File: src/rtl/echo_avg_filter.sv
// Moving average of good echo measurements with error counting, stale flag and fx byte readout.
// avg_data/avg_vld appear two cycles after an accepted sample; no backpressure; ECHO_MINMAX_EN adds min/max registers.
module echo_avg_filter #(
  parameter int          DW        = 16,
  parameter int          AVG_LOG2  = 3,
  parameter int          ERR_LIMIT = 4,
  parameter logic [21:0] BASE_ADDR = 22'h000100
) (
  input  logic          clk_sys,
  input  logic          rst_n,
  input  logic          done_measure,
  input  logic          err_measure,
  input  logic [DW-1:0] data_measure,
  output logic [DW-1:0] avg_data,
  output logic          avg_vld,
  output logic          stale,
  output logic [7:0]    err_cnt,
  input  logic          fx_rd,
  input  logic [21:0]   fx_raddr,
  output logic [7:0]    fx_q
);

  localparam int DEPTH = 1 << AVG_LOG2;
  localparam int SW    = DW + AVG_LOG2;
  localparam int CW    = $clog2(ERR_LIMIT + 1);

  typedef enum logic [1:0] {ST_FILL, ST_RUN, ST_STALE} state_t;

  state_t              state_q, state_d;
  logic [SW-1:0]       sum_q, sum_d;
  logic [AVG_LOG2-1:0] wptr_q, wptr_d;
  logic [AVG_LOG2:0]   fill_q, fill_d;
  logic [CW-1:0]       consec_q, consec_d;
  logic                stale_q, stale_d;
  logic [7:0]          err_cnt_q, err_cnt_d;
  logic                upd_q, upd_d;
  logic [DW-1:0]       avg_data_q, avg_data_d;
  logic                avg_vld_q, avg_vld_d;
  logic [7:0]          shadow_q, shadow_d;
  logic [7:0]          fx_dat_q, fx_dat_d;
  logic [DW-1:0]       ring_q [DEPTH];

  logic        acc, errv, flush;
  logic [15:0] avg16;
  logic [21:0] off;

  assign acc   = done_measure & ~err_measure;
  assign errv  = done_measure & err_measure;
  assign flush = errv & (consec_q == CW'(ERR_LIMIT - 1));
  assign avg16 = 16'(avg_data_q);
  assign off   = fx_raddr - BASE_ADDR;

`ifdef ECHO_MINMAX_EN
  logic [DW-1:0] min_q, min_d, max_q, max_d;
  logic [7:0]    min_sh_q, min_sh_d, max_sh_q, max_sh_d;
  logic [15:0]   min16, max16;
  assign min16 = 16'(min_q);
  assign max16 = 16'(max_q);
`endif

  always_comb begin
    state_d    = state_q;
    sum_d      = sum_q;
    wptr_d     = wptr_q;
    fill_d     = fill_q;
    consec_d   = consec_q;
    stale_d    = stale_q;
    err_cnt_d  = err_cnt_q;
    upd_d      = 1'b0;
    avg_vld_d  = upd_q;
    avg_data_d = avg_data_q;
    shadow_d   = shadow_q;
    fx_dat_d   = fx_dat_q;
`ifdef ECHO_MINMAX_EN
    min_d      = min_q;
    max_d      = max_q;
    min_sh_d   = min_sh_q;
    max_sh_d   = max_sh_q;
`endif

    // sum_q here already includes the sample accepted in the previous cycle
    if (upd_q) avg_data_d = sum_q[SW-1:AVG_LOG2];

    if (acc) begin
      consec_d = '0;
      stale_d  = 1'b0;
      wptr_d   = wptr_q + 1'b1;
      if (state_q == ST_RUN) begin
        sum_d = sum_q - SW'(ring_q[wptr_q]) + SW'(data_measure);
        upd_d = 1'b1;
      end else begin
        sum_d   = sum_q + SW'(data_measure);
        fill_d  = fill_q + 1'b1;
        state_d = ST_FILL;
        if (fill_q == (AVG_LOG2 + 1)'(DEPTH - 1)) begin
          state_d = ST_RUN;
          upd_d   = 1'b1;
        end
      end
`ifdef ECHO_MINMAX_EN
      if (data_measure < min_q) min_d = data_measure;
      if (data_measure > max_q) max_d = data_measure;
`endif
    end else if (errv) begin
      if (err_cnt_q != 8'hFF) err_cnt_d = err_cnt_q + 8'd1;
      if (consec_q < CW'(ERR_LIMIT)) consec_d = consec_q + 1'b1;
      if (flush) begin
        state_d = ST_STALE;
        stale_d = 1'b1;
        sum_d   = '0;
        fill_d  = '0;
        wptr_d  = '0;
`ifdef ECHO_MINMAX_EN
        min_d   = '1;
        max_d   = '0;
`endif
      end
    end

    if (fx_rd) begin
      case (off)
        22'd0: begin
          fx_dat_d = avg16[7:0];
          shadow_d = avg16[15:8];
        end
        22'd1:   fx_dat_d = shadow_q;
        22'd2:   fx_dat_d = err_cnt_q;
        22'd3:   fx_dat_d = {6'b0, stale_q, state_q == ST_RUN};
`ifdef ECHO_MINMAX_EN
        22'd4: begin
          fx_dat_d = min16[7:0];
          min_sh_d = min16[15:8];
        end
        22'd5:   fx_dat_d = min_sh_q;
        22'd6: begin
          fx_dat_d = max16[7:0];
          max_sh_d = max16[15:8];
        end
        22'd7:   fx_dat_d = max_sh_q;
`endif
        default: fx_dat_d = 8'h00;
      endcase
    end
  end

  always_ff @(posedge clk_sys or negedge rst_n) begin
    if (!rst_n) begin
      state_q    <= ST_FILL;
      sum_q      <= '0;
      wptr_q     <= '0;
      fill_q     <= '0;
      consec_q   <= '0;
      stale_q    <= 1'b0;
      err_cnt_q  <= '0;
      upd_q      <= 1'b0;
      avg_data_q <= '0;
      avg_vld_q  <= 1'b0;
      shadow_q   <= '0;
      fx_dat_q   <= '0;
`ifdef ECHO_MINMAX_EN
      min_q      <= '1;
      max_q      <= '0;
      min_sh_q   <= '0;
      max_sh_q   <= '0;
`endif
    end else begin
      state_q    <= state_d;
      sum_q      <= sum_d;
      wptr_q     <= wptr_d;
      fill_q     <= fill_d;
      consec_q   <= consec_d;
      stale_q    <= stale_d;
      err_cnt_q  <= err_cnt_d;
      upd_q      <= upd_d;
      avg_data_q <= avg_data_d;
      avg_vld_q  <= avg_vld_d;
      shadow_q   <= shadow_d;
      fx_dat_q   <= fx_dat_d;
`ifdef ECHO_MINMAX_EN
      min_q      <= min_d;
      max_q      <= max_d;
      min_sh_q   <= min_sh_d;
      max_sh_q   <= max_sh_d;
`endif
    end
  end

  // Window storage is never cleared: FILL only adds, so stale entries are never read
  always_ff @(posedge clk_sys) begin
    if (acc) ring_q[wptr_q] <= data_measure;
  end

  assign avg_data = avg_data_q;
  assign avg_vld  = avg_vld_q;
  assign stale    = stale_q;
  assign err_cnt  = err_cnt_q;
  assign fx_q     = fx_dat_q;

endmodule

File: config.mk
export PLATFORM = asap7
export DESIGN_NAME = echo_avg_filter
export DESIGN_NICKNAME = d
export VERILOG_FILES = /design/src/rtl/echo_avg_filter.sv
export SDC_FILE = /design/constraint.sdc
export NUM_CORES = 1
export LEC_CHECK = 0
export BUFFER_PORTS_ARGS = -buffer_cell BUFx2_ASAP7_75t_R
export CORE_MARGIN = 2
export CORE_UTILIZATION = 60
export CORNER = TC
export DETAILED_ROUTE_END_ITERATION = 10
export GPL_TIMING_DRIVEN = 0
export PLACE_DENSITY = 0.87
export RECOVER_POWER = 50
export SLEW_MARGIN = 10
export SYNTH_ARGS = -nofsm -noshare
export SYNTH_HDL_FRONTEND = slang
export SYNTH_SLANG_ARGS = --single-unit
export TNS_END_PERCENT = 5
File: constraint.sdc
# times in ps, capacitances in fF
create_clock -name clk_sys -period 780 [get_ports clk_sys]
set_clock_uncertainty 10 [all_clocks]
set_input_delay 39 -clock clk_sys [delete_from_list [all_inputs] [get_ports clk_sys]]
set_output_delay 39 -clock clk_sys [all_outputs]
set_load 10 [all_outputs]
Word-level counts from Yosys, hierarchy flattened
Memory sizes are Yosys's and may differ from the RTL's.
Index checks and enable logic that the tools add are counted.

word-level totals
  output and inout port bits = 34
  register bits after elaboration = 74
  memories kept = 1
  bits of input ports = 43
  RAM bits = 128

cells by class
  add/sub/neg operators = 8
  eq/ne operators = 8
  magnitude comparators = 1
  multiplexer cells = 28
  bitwise logic cells = 5
  reductions and logical operators = 9

memory list
  name    words  bits a word  rd ports  clocked after memory_dff  wr ports  RTL line  RTL
  ring_q  8      16           1         0                         1         41        logic [DW-1:0] ring_q [DEPTH];

operators with widths
  cell                   number
  $mux 19                4
  $eq 22x2->1 const B    2
  $add 19x16->19         2
  $pmux 8 s4             1
  $eq 22x1->1 const B    1
  $logic_not 22->1       1
  $sub 22x9->22 const B  1
  $sub 19x16->19         1
  $mux 3                 6
  $mux 4                 4
  $mux 1                 9
  $add 8x1->8 const B    1
  $mux 2                 4
  $ne 8x8->1 const B     1
  $add 3x1->3 const B    2
  $reduce_and 2->1       3
  $reduce_and 3->1       2
  $reduce_bool 2->1      3
  $add 4x1->4 const B    1
  $eq 4x3->1 const B     1
  $and 1x1->1            3
  $eq 3x2->1 const B     1
  $lt 3x3->1 const B     1
  $eq 2x1->1 const B     1
  other kinds (2)        3

Depth between registers and ports, before layout
Gate-level depths: netlist of the first run.

  word-level depth = 5
  gate-level depth with buffers = 20

Worst setup path after synthesis of the first run
No wires, ideal clock.

  path type = register to register
  start = register wptr_q[1]
  end = register sum_q[18]
  path slack = 84.2 ps
  arrival = 661.7 ps
  clock period less this slack = 695.8 ps
  stages on the path, launching flop included = 20
  library setup time = 24.1 ps
  cell sequence = DFFASRHQNx1 > BUFx2 > BUFx2 > BUFx2 > OA211x2 > OR3x1 > OA21x2 > FAx1 > INVx1 > FAx1 > MAJx2 > AO21x1 > AO31x2 > AO21x1 > AO21x1 > OAI21x1 > AND5x1 > INVx1 > OA211x2 > OAI21x1

on the way
  longest elaborated chain between the ends = 5

RTL lines
  what                    RTL line  RTL
  start, declared         31        logic [AVG_LOG2-1:0] wptr_q, wptr_d;
  start signal, assigned  169       wptr_q <= wptr_d;
  $mem_v2 8x16            n/a
  $sub 19x16->19          89        sum_d = sum_q - SW'(ring_q[wptr_q]) + SW'(data_measure);
  $add 19x16->19          89
  $mux 19                 88        if (state_q == ST_RUN) begin
  $mux 19                 84        if (acc) begin
  end signal, assigned    168       sum_q <= sum_d;
  end, declared           30        logic [SW-1:0] sum_q, sum_d;

Every way passes these cells.
A chain may end at the register's enable or synchronous reset.

Worst setup path in the final report of the first run
Ends and elaborated chain as after synthesis.

==> flow_summary_export.csv, run 1 <==
group,metric,value,unit
clock_network,clockBufferDepth,3,
clock_network,cts_tree,"built",
critical_path,start_kind,"flop",
global_route,grt_use_m3,24.2,%
timing,fmax,1310,MHz
timing,layout_setup_ws,16.6,ps
die,die_h,21.0,µm
global_route,grt_use_m2,24.3,%
logic_synthesis,synth_top_area_share,21.5,%
cells_and_area,layout-drive-gt1-share,35.5,%
clock_network,htreeDepth,1,
critical_path,crit_fanout,10,
logic_synthesis,ys_async_sr_fraction,36.6,%
timing,slew_headroom,42.6,%
die,initial_utilization,61.3,%
timing,rsz0062_at_grt,"false",
route,wl_per_cell,2.39,µm
cells_and_area,mostFrequentLayoutCells,"192 x BUFx2, 170 x AO21x1, 134 x NAND2x1, 134 x INVx1, 128 x DFFHQNx1",
power,peakVddDrop,4.86,mV
cells_and_area,syn_to_final_growth,12.0,%
min_path,hold_path.class,"input pin to flop",
cells_and_area,final_area,194,µm²
route,detail-route-antenna-nets,0,
global_route,grt_pass1_vias,11800,
critical_path,setup.worst_path.class,"flop to flop",
clock_network,clock_latency,98,ps
critical_path,arrival,830,ps
route,num_vias,12800,
timing,slew_viol_final,0,
timing,fin_setup_tns,0,ps
die,die_area,441,µm²
logic_synthesis,syn-instance-count,1340,
logic_synthesis,synth_seq_cells,202,
placed_design,post-place-ws,12.4,ps
clock_network,cts-root-buf,"BUFx4",
route,totalWireLength,4040,µm
logic_synthesis,ys_seq_area_share,37.7,%
critical_path,required,847,ps
cells_and_area,antenna_cells,0,
global_route,grt_use_total,10.9,%
route,post_drt_via_cell_ratio,7.55,
placed_design,gp_congestion,0.609,
clock_network,cts_made_buffers,25,
die,coreArea,283,µm²
logic_synthesis,avgSynthCellArea,0.130,µm²
power,p_leak,148,nW
logic_synthesis,synthTopCellsByArea,"DFFHQNx1 22%, DFFASRHQNx1 16%, AO21x1 8.6%, NAND2x1 6.8%, NOR2x1 5.3%",
run,drv_cap,0,
global_route,grt.busiest_layer,"M2",
global_route,grt_max_degree,40,
timing,period_needed,763,ps
critical_path,worstSetupEndpointType,"flop",
logic_synthesis,synth_ff_type,"DFFHQNx1",
route,drt_pass1_iterations,4,
cells_and_area,layout_commonest_cell,"BUFx2",
route,drtIter0Drc,278,
logic_synthesis,synth_area,174,µm²
placed_design,dp_hpwl,3010,µm
die,rows,62,
placed_design,port_buffers,73,
logic_synthesis,yosys.area.top_type,"DFFHQNx1",
global_route,grt_pass1_wl,6210,µm
cells_and_area,fin_nets,1609,
timing,period_share,97.9,%
route,drc,0,
timing,hold_violations,0,
clock_network,clock-sinks,202,
timing,setup_viol,0,
die,die_x,21.0,µm
run_status,status,"complete, no violations",
placed_design,postPlaceCellArea,186,µm²
global_route,overflow,0,
power,p_per_area,11300,nW/µm²
clock_network,clkSlewWorstSetupHoldPaths,16,ps
logic_synthesis,yosys_warnings,1,
timing,fin_hold_ws,1.14,ps
global_route,grtUsagem4,1.92,%
timing,tightestPinTransition,184,ps
logic_synthesis,synth_cell_types,47,
die,num_io_pins,77,
cells_and_area,final_util,68.7,%
==> metal layers <==
metal / wire (µm) / part of all wire, %
M2: 1280 / 32
M3: 2070 / 51
M5: 142 / 3.5
M7: 0 / 0
M6: 0 / 0
M4: 547 / 14
==> critical path, stage by stage (launching register included) <==
cell and delay [ps]:
DFFASRHQNx1 73, BUFx2 43, BUFx2 47, BUFx2 44, OA211x2 37, OR3x1 33
OA21x2 23, FAx1 86, INVx1 31, FAx1 32, MAJx2 38, AO21x1 27
AO31x2 24, AO21x1 29, AO21x1 31, OAI21x1 21, AND5x1 52, INVx1 12
OA211x2 32, OAI21x1 12
==> state kept, by name, indices dropped and copies added, names as in the netlist <==
signal / count
ring_q: 128
sum_q: 19
avg_data: 16
err_cnt: 8
fx_q: 8
shadow_q: 8
fill_q: 4
consec_q: 3
wptr_q: 3
state_q: 2
avg_vld: 1
avg_vld_d: 1
stale: 1
==> power breakdown <==
| group | total [mW] | internal (mW) | switching, mW |
|---|---|---|---|
| sequential | 0.643 | 0.521 | 0.122 |
| clock | 0.249 | 0.136 | 0.113 |
| combinational | 1.29 | 0.679 | 0.616 |
==> Yosys cell counts (4+ instances only) <==
cell / instances
AND3x1: 21
OR4x1: 15
AND4x1: 5
DFFASRHQNx1: 74
AOI21x1: 9
AND2x2: 51
DFFHQNx1: 128
NAND2x1: 134
AO22x1: 6
XNOR2x2: 36
OR3x1: 41
OA22x2: 7
MAJx2: 18
FAx1: 17
OR2x2: 25
OAI21x1: 49
NOR2x1: 106
AO21x1: 170
OA21x2: 83
OA211x2: 61
INVx1: 132
BUFx2: 79
BUFx3: 4
XOR2x2: 24
AO32x1: 9
==> per-stage QoR <==
step	instances	power, mW
after floorplan	1413	1.78
after global placement	1610	1.91
after detailed placement	1611	1.93
after CTS	1690	2.18
after global routing	1691	2.25
final	1691	2.19
==> path summary, 6_finish.rpt <==
kind | end | from | slack [ps] | depth (start not counted)
setup / recovery | sum_q[18]$_DFFE_PN0P_ | wptr_q[1]$_DFFE_PN0P_ | 17 | 19
hold / removal | ring_q[1][5]$_DFFE_PP_ | data_measure[5] | 1 | 3
setup reg to reg | sum_q[18]$_DFFE_PN0P_ | wptr_q[1]$_DFFE_PN0P_ | 17 | 19
hold reg to reg | fx_q[2]$_DFFE_PN0P_ | fx_q[2]$_DFFE_PN0P_ | 47 | 1
max in group asynchronous | sum_q[0]$_DFFE_PN0P_ | rst_n | 668 | 6
min in group asynchronous | fx_q[4]$_DFFE_PN0P_ | rst_n | 19 | 5
==> cells by family (layout without fill, tap and decap cells) <==
family                   after synthesis  in the layout  synth area share [%]
flip-flops                           202            202                  37.7
buffers and inverters                222            376                  7.37
other                                  1             74                0.0252
adder cells (fa/ha/maj)               38             38                  3.61
AND/OR/NAND/NOR                      405            405                  20.8
AO/OA/AOI/OAI                        409            409                  24.7
XOR/XNOR                              63             63                  5.85
==> layout make-up <==
class                      count  area (µm²)
multi-input combinational    915        95.3
fill                        1407        88.6
sequential                   202        65.4
timing repair buffer         109        7.96
buffer                        87        6.69
inverter                     135        6.04
clock buffer                  39        5.72
tap                          124        3.62
tie                           74        3.24
clock inverter                 6       0.379
==> what timing repair did <==
action                                  4_1_cts  5_1_grt
hold buffers                                 34        0
resized for setup                             0        0
setup buffers                                 0        1
endpoints found under the setup margin        0        2
hold endpoints to repair                    159        0
Power figures use the tool's default switching activity.
==> run 2: changes to the inputs <==
Settings changed: CORE_UTILIZATION 60 to 50, PLACE_DENSITY 0.87 to 0.76.
==> flow_summary_export.csv, run 2 (synthesis gave the netlist of run 1 again) <==
group,metric,value,unit
clock_network,clockBufferDepth,3,
route,totalWireLength,4160,µm
critical_path,setup.worst_path.class,"flop to flop",
run_status,status,"complete, no violations",
cells_and_area,syn_to_final_growth,13.1,%
global_route,grt_pass1_vias,11500,
critical_path,worstSetupEndpointType,"flop",
clock_network,clock_latency,100,ps
power,p_sw_share,38.4,%
cells_and_area,layout_commonest_cell,"BUFx2",
timing,rsz0062_at_grt,"false",
clock_network,cts_tree,"built",
cells_and_area,largest_register_ffs,128,
route,drc,0,
power,p_per_area,11400,nW/µm²
placed_design,port_buffers,73,
cells_and_area,layout-drive-gt1-share,35.9,%
die,num_io_pins,77,
die,die_x,22.6,µm
min_path,hold_path.class,"input pin to flop",
global_route,overflow,0,
placed_design,gp_congestion,0.600,
global_route,grt_pass1_wl,6310,µm
clock_network,clock-sinks,202,
die,die_area,512,µm²
die,coreArea,341,µm²
timing,setup_viol,0,
timing,fin_setup_tns,0,ps
critical_path,arrival,819,ps
clock_network,htreeDepth,1,
clock_network,cts-root-buf,"BUFx4",
power,seq_power_share,28.8,%
cells_and_area,fin_nets,1613,
power,peakVddDrop,4.54,mV
power,p_int,1.37,mW
cells_and_area,mostFrequentLayoutCells,"194 x BUFx2, 170 x AO21x1, 134 x NAND2x1",
route,num_vias,12900,
power,fin_total_pwr,2.23,mW
global_route,grt_use_total,9.59,%
power,clkPwrFrac,12.8,%
route,detail-route-antenna-nets,0,
die,die_h,22.6,µm
power,p_leak,150,nW
placed_design,dp_hpwl,3080,µm
global_route,grt_max_degree,36,
power,p_sw,0.856,mW
clock_network,cts_made_buffers,26,
timing,tightestPinTransition,172,ps
timing,period_share,96.3,%
route,post_drt_via_cell_ratio,7.53,
route,drtIter0Drc,277,
timing,period_needed,751,ps
power,combPwrFrac,58.4,%
critical_path,required,847,ps
cells_and_area,antenna_cells,0,
timing,slew_viol_final,0,
critical_path,crit_fanout,10,
die,initial_utilization,50.9,%
timing,slew_headroom,46.2,%
cells_and_area,regMostFlops,"ring_q",
run,drv_cap,0,
route,wl_per_cell,2.43,µm
clock_network,clkSlewWorstSetupHoldPaths,16,ps
timing,fmax,1330,MHz
die,rows,68,
timing,hold_violations,0,
critical_path,start_kind,"flop",
route,drt_pass1_iterations,4,
run 2: changes by cell type in the layout (fill, tap and decap cells not counted), sizes merged:
cell,change
BUF,+10
CKINVDC,+1
INV,-5
run 2: final timing paths:
kind	startpoint	endpoint	slack [ps]	depth (start not counted)
max in group asynchronous	rst_n	sum_q[5]$_DFFE_PN0P_	538	8
worst min-delay path	fx_rd	fx_q[0]$_DFFE_PN0P_	3	5
worst min register to register	fx_q[2]$_DFFE_PN0P_	fx_q[2]$_DFFE_PN0P_	47	1
worst max-delay path	wptr_q[1]$_DFFE_PN0P_	sum_q[18]$_DFFE_PN0P_	29	19
worst max register to register	wptr_q[1]$_DFFE_PN0P_	sum_q[18]$_DFFE_PN0P_	29	19
min in group asynchronous	rst_n	fx_q[4]$_DFFE_PN0P_	10	6
run 2: power by group through the flow:
stage	clock network (mW)	registers, mW	logic, mW
final	0.285	0.643	1.30
after global routing	0.297	0.652	1.35
after CTS	0.286	0.643	1.29
after global placement	0	0.651	1.27
after detailed placement	0	0.651	1.28
after floorplan	0	0.637	1.15
run 2: layer usage:
metal  track usage (%)  up-vias  routed length [µm]
M4                1.89      120                 479
M3                20.4      888                2080
M6                   0        0                   0
M2                22.3     7072                1470
M5                1.76        0                 128
M1                   -     4789                   -
M7                   0        -                   0
run 2: cell type report:
class,count,area [µm²]
tap,136,3.97
buffer,87,6.71
tie,74,3.24
sequential,202,65.4
clock inverter,2,0.437
fill,1729,145
inverter,135,6.04
clock buffer,46,7.01
multi-input combinational,915,95.3
timing repair buffer,112,8.22
run 2: through the flow:
stage,hold slack (ps),worst slack [ps],utilization [%],area [µm²],cells
finish,3.15,28.7,57.6,196,1709
global route,0.128,5.86,57.6,196,1709
CTS,0.463,11.6,57.6,197,1705
detailed placement,30.5,11.6,54.7,187,1624
global placement,46.8,17.2,54.5,186,1622
floorplan,7.84,84.2,-,177,1413
run 2: critical path: stages, from the launching register on:
cell and delay [ps]:
DFFASRHQNx1 74, BUFx2 41, BUFx3 38, BUFx2 40, OA211x2 36, OR3x1 33, OA21x2 24, FAx1 87
INVx1 27, FAx1 30, MAJx2 38, AO21x1 26, AO31x2 24, AO21x1 29, AO21x1 31, OAI21x1 21
AND5x1 52, INVx1 13, OA211x2 33, OAI21x1 13
run 2: repair_timing:
item                       4_1_cts  5_1_grt
setup buffers                    0        4
hold buffers                    33        0
setup endpoints to repair        0        2
gates resized for setup          0        1
hold endpoints to repair       216        0
==> run 3: changes to the inputs <==
Settings changed: GPL_TIMING_DRIVEN 0 to not set.
==> flow_summary_export.csv, run 3 (synthesis gave the netlist of run 1 again) <==
group,metric,value,unit
min_path,hold_path.class,"input pin to flop",
route,wl_per_cell,2.25,µm
global_route,overflow,0,
timing,period_share,92.8,%
cells_and_area,syn_to_final_growth,10.0,%
die,rows,68,
clock_network,clockBufferDepth,3,
die,die_h,22.6,µm
clock_network,cts_made_buffers,25,
power,p_sw,0.833,mW
power,peakVddDrop,4.76,mV
global_route,grt_use_total,8.55,%
route,drtIter0Drc,328,
route,detail-route-antenna-nets,0,
timing,hold_violations,0,
die,initial_utilization,50.9,%
route,totalWireLength,3710,µm
cells_and_area,antenna_cells,0,
run,drv_cap,0,
placed_design,post-place-ws,90.9,ps
global_route,grt_pass1_vias,10900,
critical_path,r2r-start,"wptr_q[1]$_DFFE_PN0P_",
critical_path,timing.rr.end,"sum_q[18]$_DFFE_PN0P_",
critical_path,worstSetupEndpointType,"flop",
route,num_vias,12300,
clock_network,clock-sinks,202,
power,p_per_area,11400,nW/µm²
placed_design,gp_congestion,0.590,
timing,layout_setup_ws,55.9,ps
cells_and_area,regMostFlops,"ring_q",
critical_path,ff2ff_setup_slack,56,ps
run_status,status,"complete, no violations",
route,wl_m3,1900,µm
global_route,grt_max_degree,59,
clock_network,cts_resized,0,
cells_and_area,fin_nets,1557,
timing,fmax,1380,MHz
cells_and_area,layout_commonest_cell,"AO21x1",
timing,fin_setup_tns,0,ps
placed_design,port_buffers,76,
global_route,grt_pass1_wl,5790,µm
die,die_area,512,µm²
cells_and_area,final_area,191,µm²
cells_and_area,mostFrequentLayoutCells,"170 x AO21x1, 140 x BUFx2, 134 x NAND2x1",
placed_design,dp_hpwl,2620,µm
critical_path,critPathSlowestCell,"FAx1",
power,p_int,1.33,mW
power,p_sw_share,38.5,%
critical_path,crit_family,"compound AO/OA/AOI/OAI gates",
critical_path,critPathLaunch,"wptr_q[1]$_DFFE_PN0P_",
route,drc,0,
power,p_leak,143,nW
timing,rsz0062_at_grt,"false",
timing,slew_viol_final,0,
power,combPwrFrac,58.3,%
timing,period_needed,724,ps
clock_network,cts-root-buf,"BUFx4",
critical_path,arrival,791,ps
critical_path,start_kind,"flop",
power,clkPwrFrac,11.8,%
die,num_io_pins,77,
critical_path,path_buf_inv,3,
route,wl_m2,1380,µm
critical_path,r2r_cells,18,
clock_network,clock_latency,102,ps
timing,tightestPinTransition,285,ps
power,seq_power_share,29.8,%
min_path,min-delay-start,"fx_rd",
route,post_drt_via_cell_ratio,7.45,
route,dr_wl_m4,340,µm
power,fin_total_pwr,2.17,mW
critical_path,critical-path-max-stage-delay,101,ps
die,die_x,22.6,µm
cells_and_area,layout-drive-gt1-share,33.4,%
placed_design,postPlaceCellArea,181,µm²
clock_network,htreeDepth,1,
critical_path,endpoint,"sum_q[18]$_DFFE_PN0P_",
clock_network,cts_tree,"built",
critical_path,crit_path_cell_trace,"BUFx2 -> NAND2x1 -> OA211x2 -> OR3x1 -> OA21x2 -> FAx1 -> INVx1 -> FAx1 -> MAJx2 -> AO21x1 -> AO31x2 -> AO21x1 -> AO21x1 -> OAI21x1 -> AND5x1 -> INVx1 -> OA211x2 -> OAI21x1",
die,coreArea,341,µm²
cells_and_area,largest_register_ffs,128,
critical_path,path_depth,18,
critical_path,required,847,ps
timing,setup_viol,0,
route,drt_pass1_iterations,4,
timing,slew_headroom,11.0,%
critical_path,crit_fanout,32,
critical_path,setup.worst_path.class,"flop to flop",
critical_path,crit_top_cell,"AO21x1",
clock_network,clkSlewWorstSetupHoldPaths,16,ps
## run 3: layout make-up
cell class | instances | area, µm²
tap | 136 | 3.97
multi-input combinational | 915 | 95.3
inverter | 135 | 6.04
clock buffer | 41 | 6.07
tie | 74 | 3.24
fill | 1718 | 150
sequential | 202 | 65.4
clock inverter | 2 | 0.190
timing repair buffer | 144 | 10.7
## run 3: through the flow
stage          utilization [%]  instances  hold WS (ps)
6_report                  56.0       1649          2.89
5_1_grt                   56.0       1649         0.463
4_1_cts                   56.0       1649         0.295
3_5_place_dp              53.1       1555          40.6
3_3_place_gp              53.1       1555          40.4
2_1_floorplan                -       1413          7.84
## run 3: worst min-delay path by stage
stage | endpoint | slack, ps | cells after the start
6_report | fx_q[0]$_DFFE_PN0P_ | 3 | 5
5_1_grt | fx_q[0]$_DFFE_PN0P_ | 0.5 | 5
4_1_cts | fx_q[0]$_DFFE_PN0P_ | 0.3 | 5
3_5_place_dp | fx_q[4]$_DFFE_PN0P_ | 41 | 1
3_3_place_gp | fx_q[4]$_DFFE_PN0P_ | 40 | 1
2_1_floorplan | avg_data[0]$_DFFE_PN0P_ | 8 | 0
## run 3: timing repair
action                                 CTS  global route
hold buffers                            51             0
endpoints found under the hold margin  160             0
setup buffers                            0             0
## run 3: worst reg2reg max path, delay by kind of cell, from the launching register on
family | cells | stage delay (ps)
adders and majority gates | 3 | 171
buffers and inverters | 3 | 110
DFF | 1 | 63
AOI/OAI and AO/OA | 9 | 236
and+or+nand+nor | 3 | 109
## run 3: per-layer routing
metal  track usage [%]  vias to the layer above  part of all wire (%)
M5                1.35                        0                   2.4
M1                   -                     4671                     -
M7                   0                        -                     0
M2                20.1                     6793                    37
M6                   0                        0                     0
M3                18.2                      717                    51
M4                1.58                      102                   9.2
## run 3: power by group through the flow
| stage | Combinational, mW | Sequential, mW | Clock [mW] |
|---|---|---|---|
| floorplan | 1.15 | 0.637 | 0 |
| global placement | 1.24 | 0.655 | 0 |
| detailed placement | 1.25 | 0.655 | 0 |
| CTS | 1.26 | 0.647 | 0.258 |
| global route | 1.31 | 0.655 | 0.269 |
| finish | 1.26 | 0.647 | 0.257 |
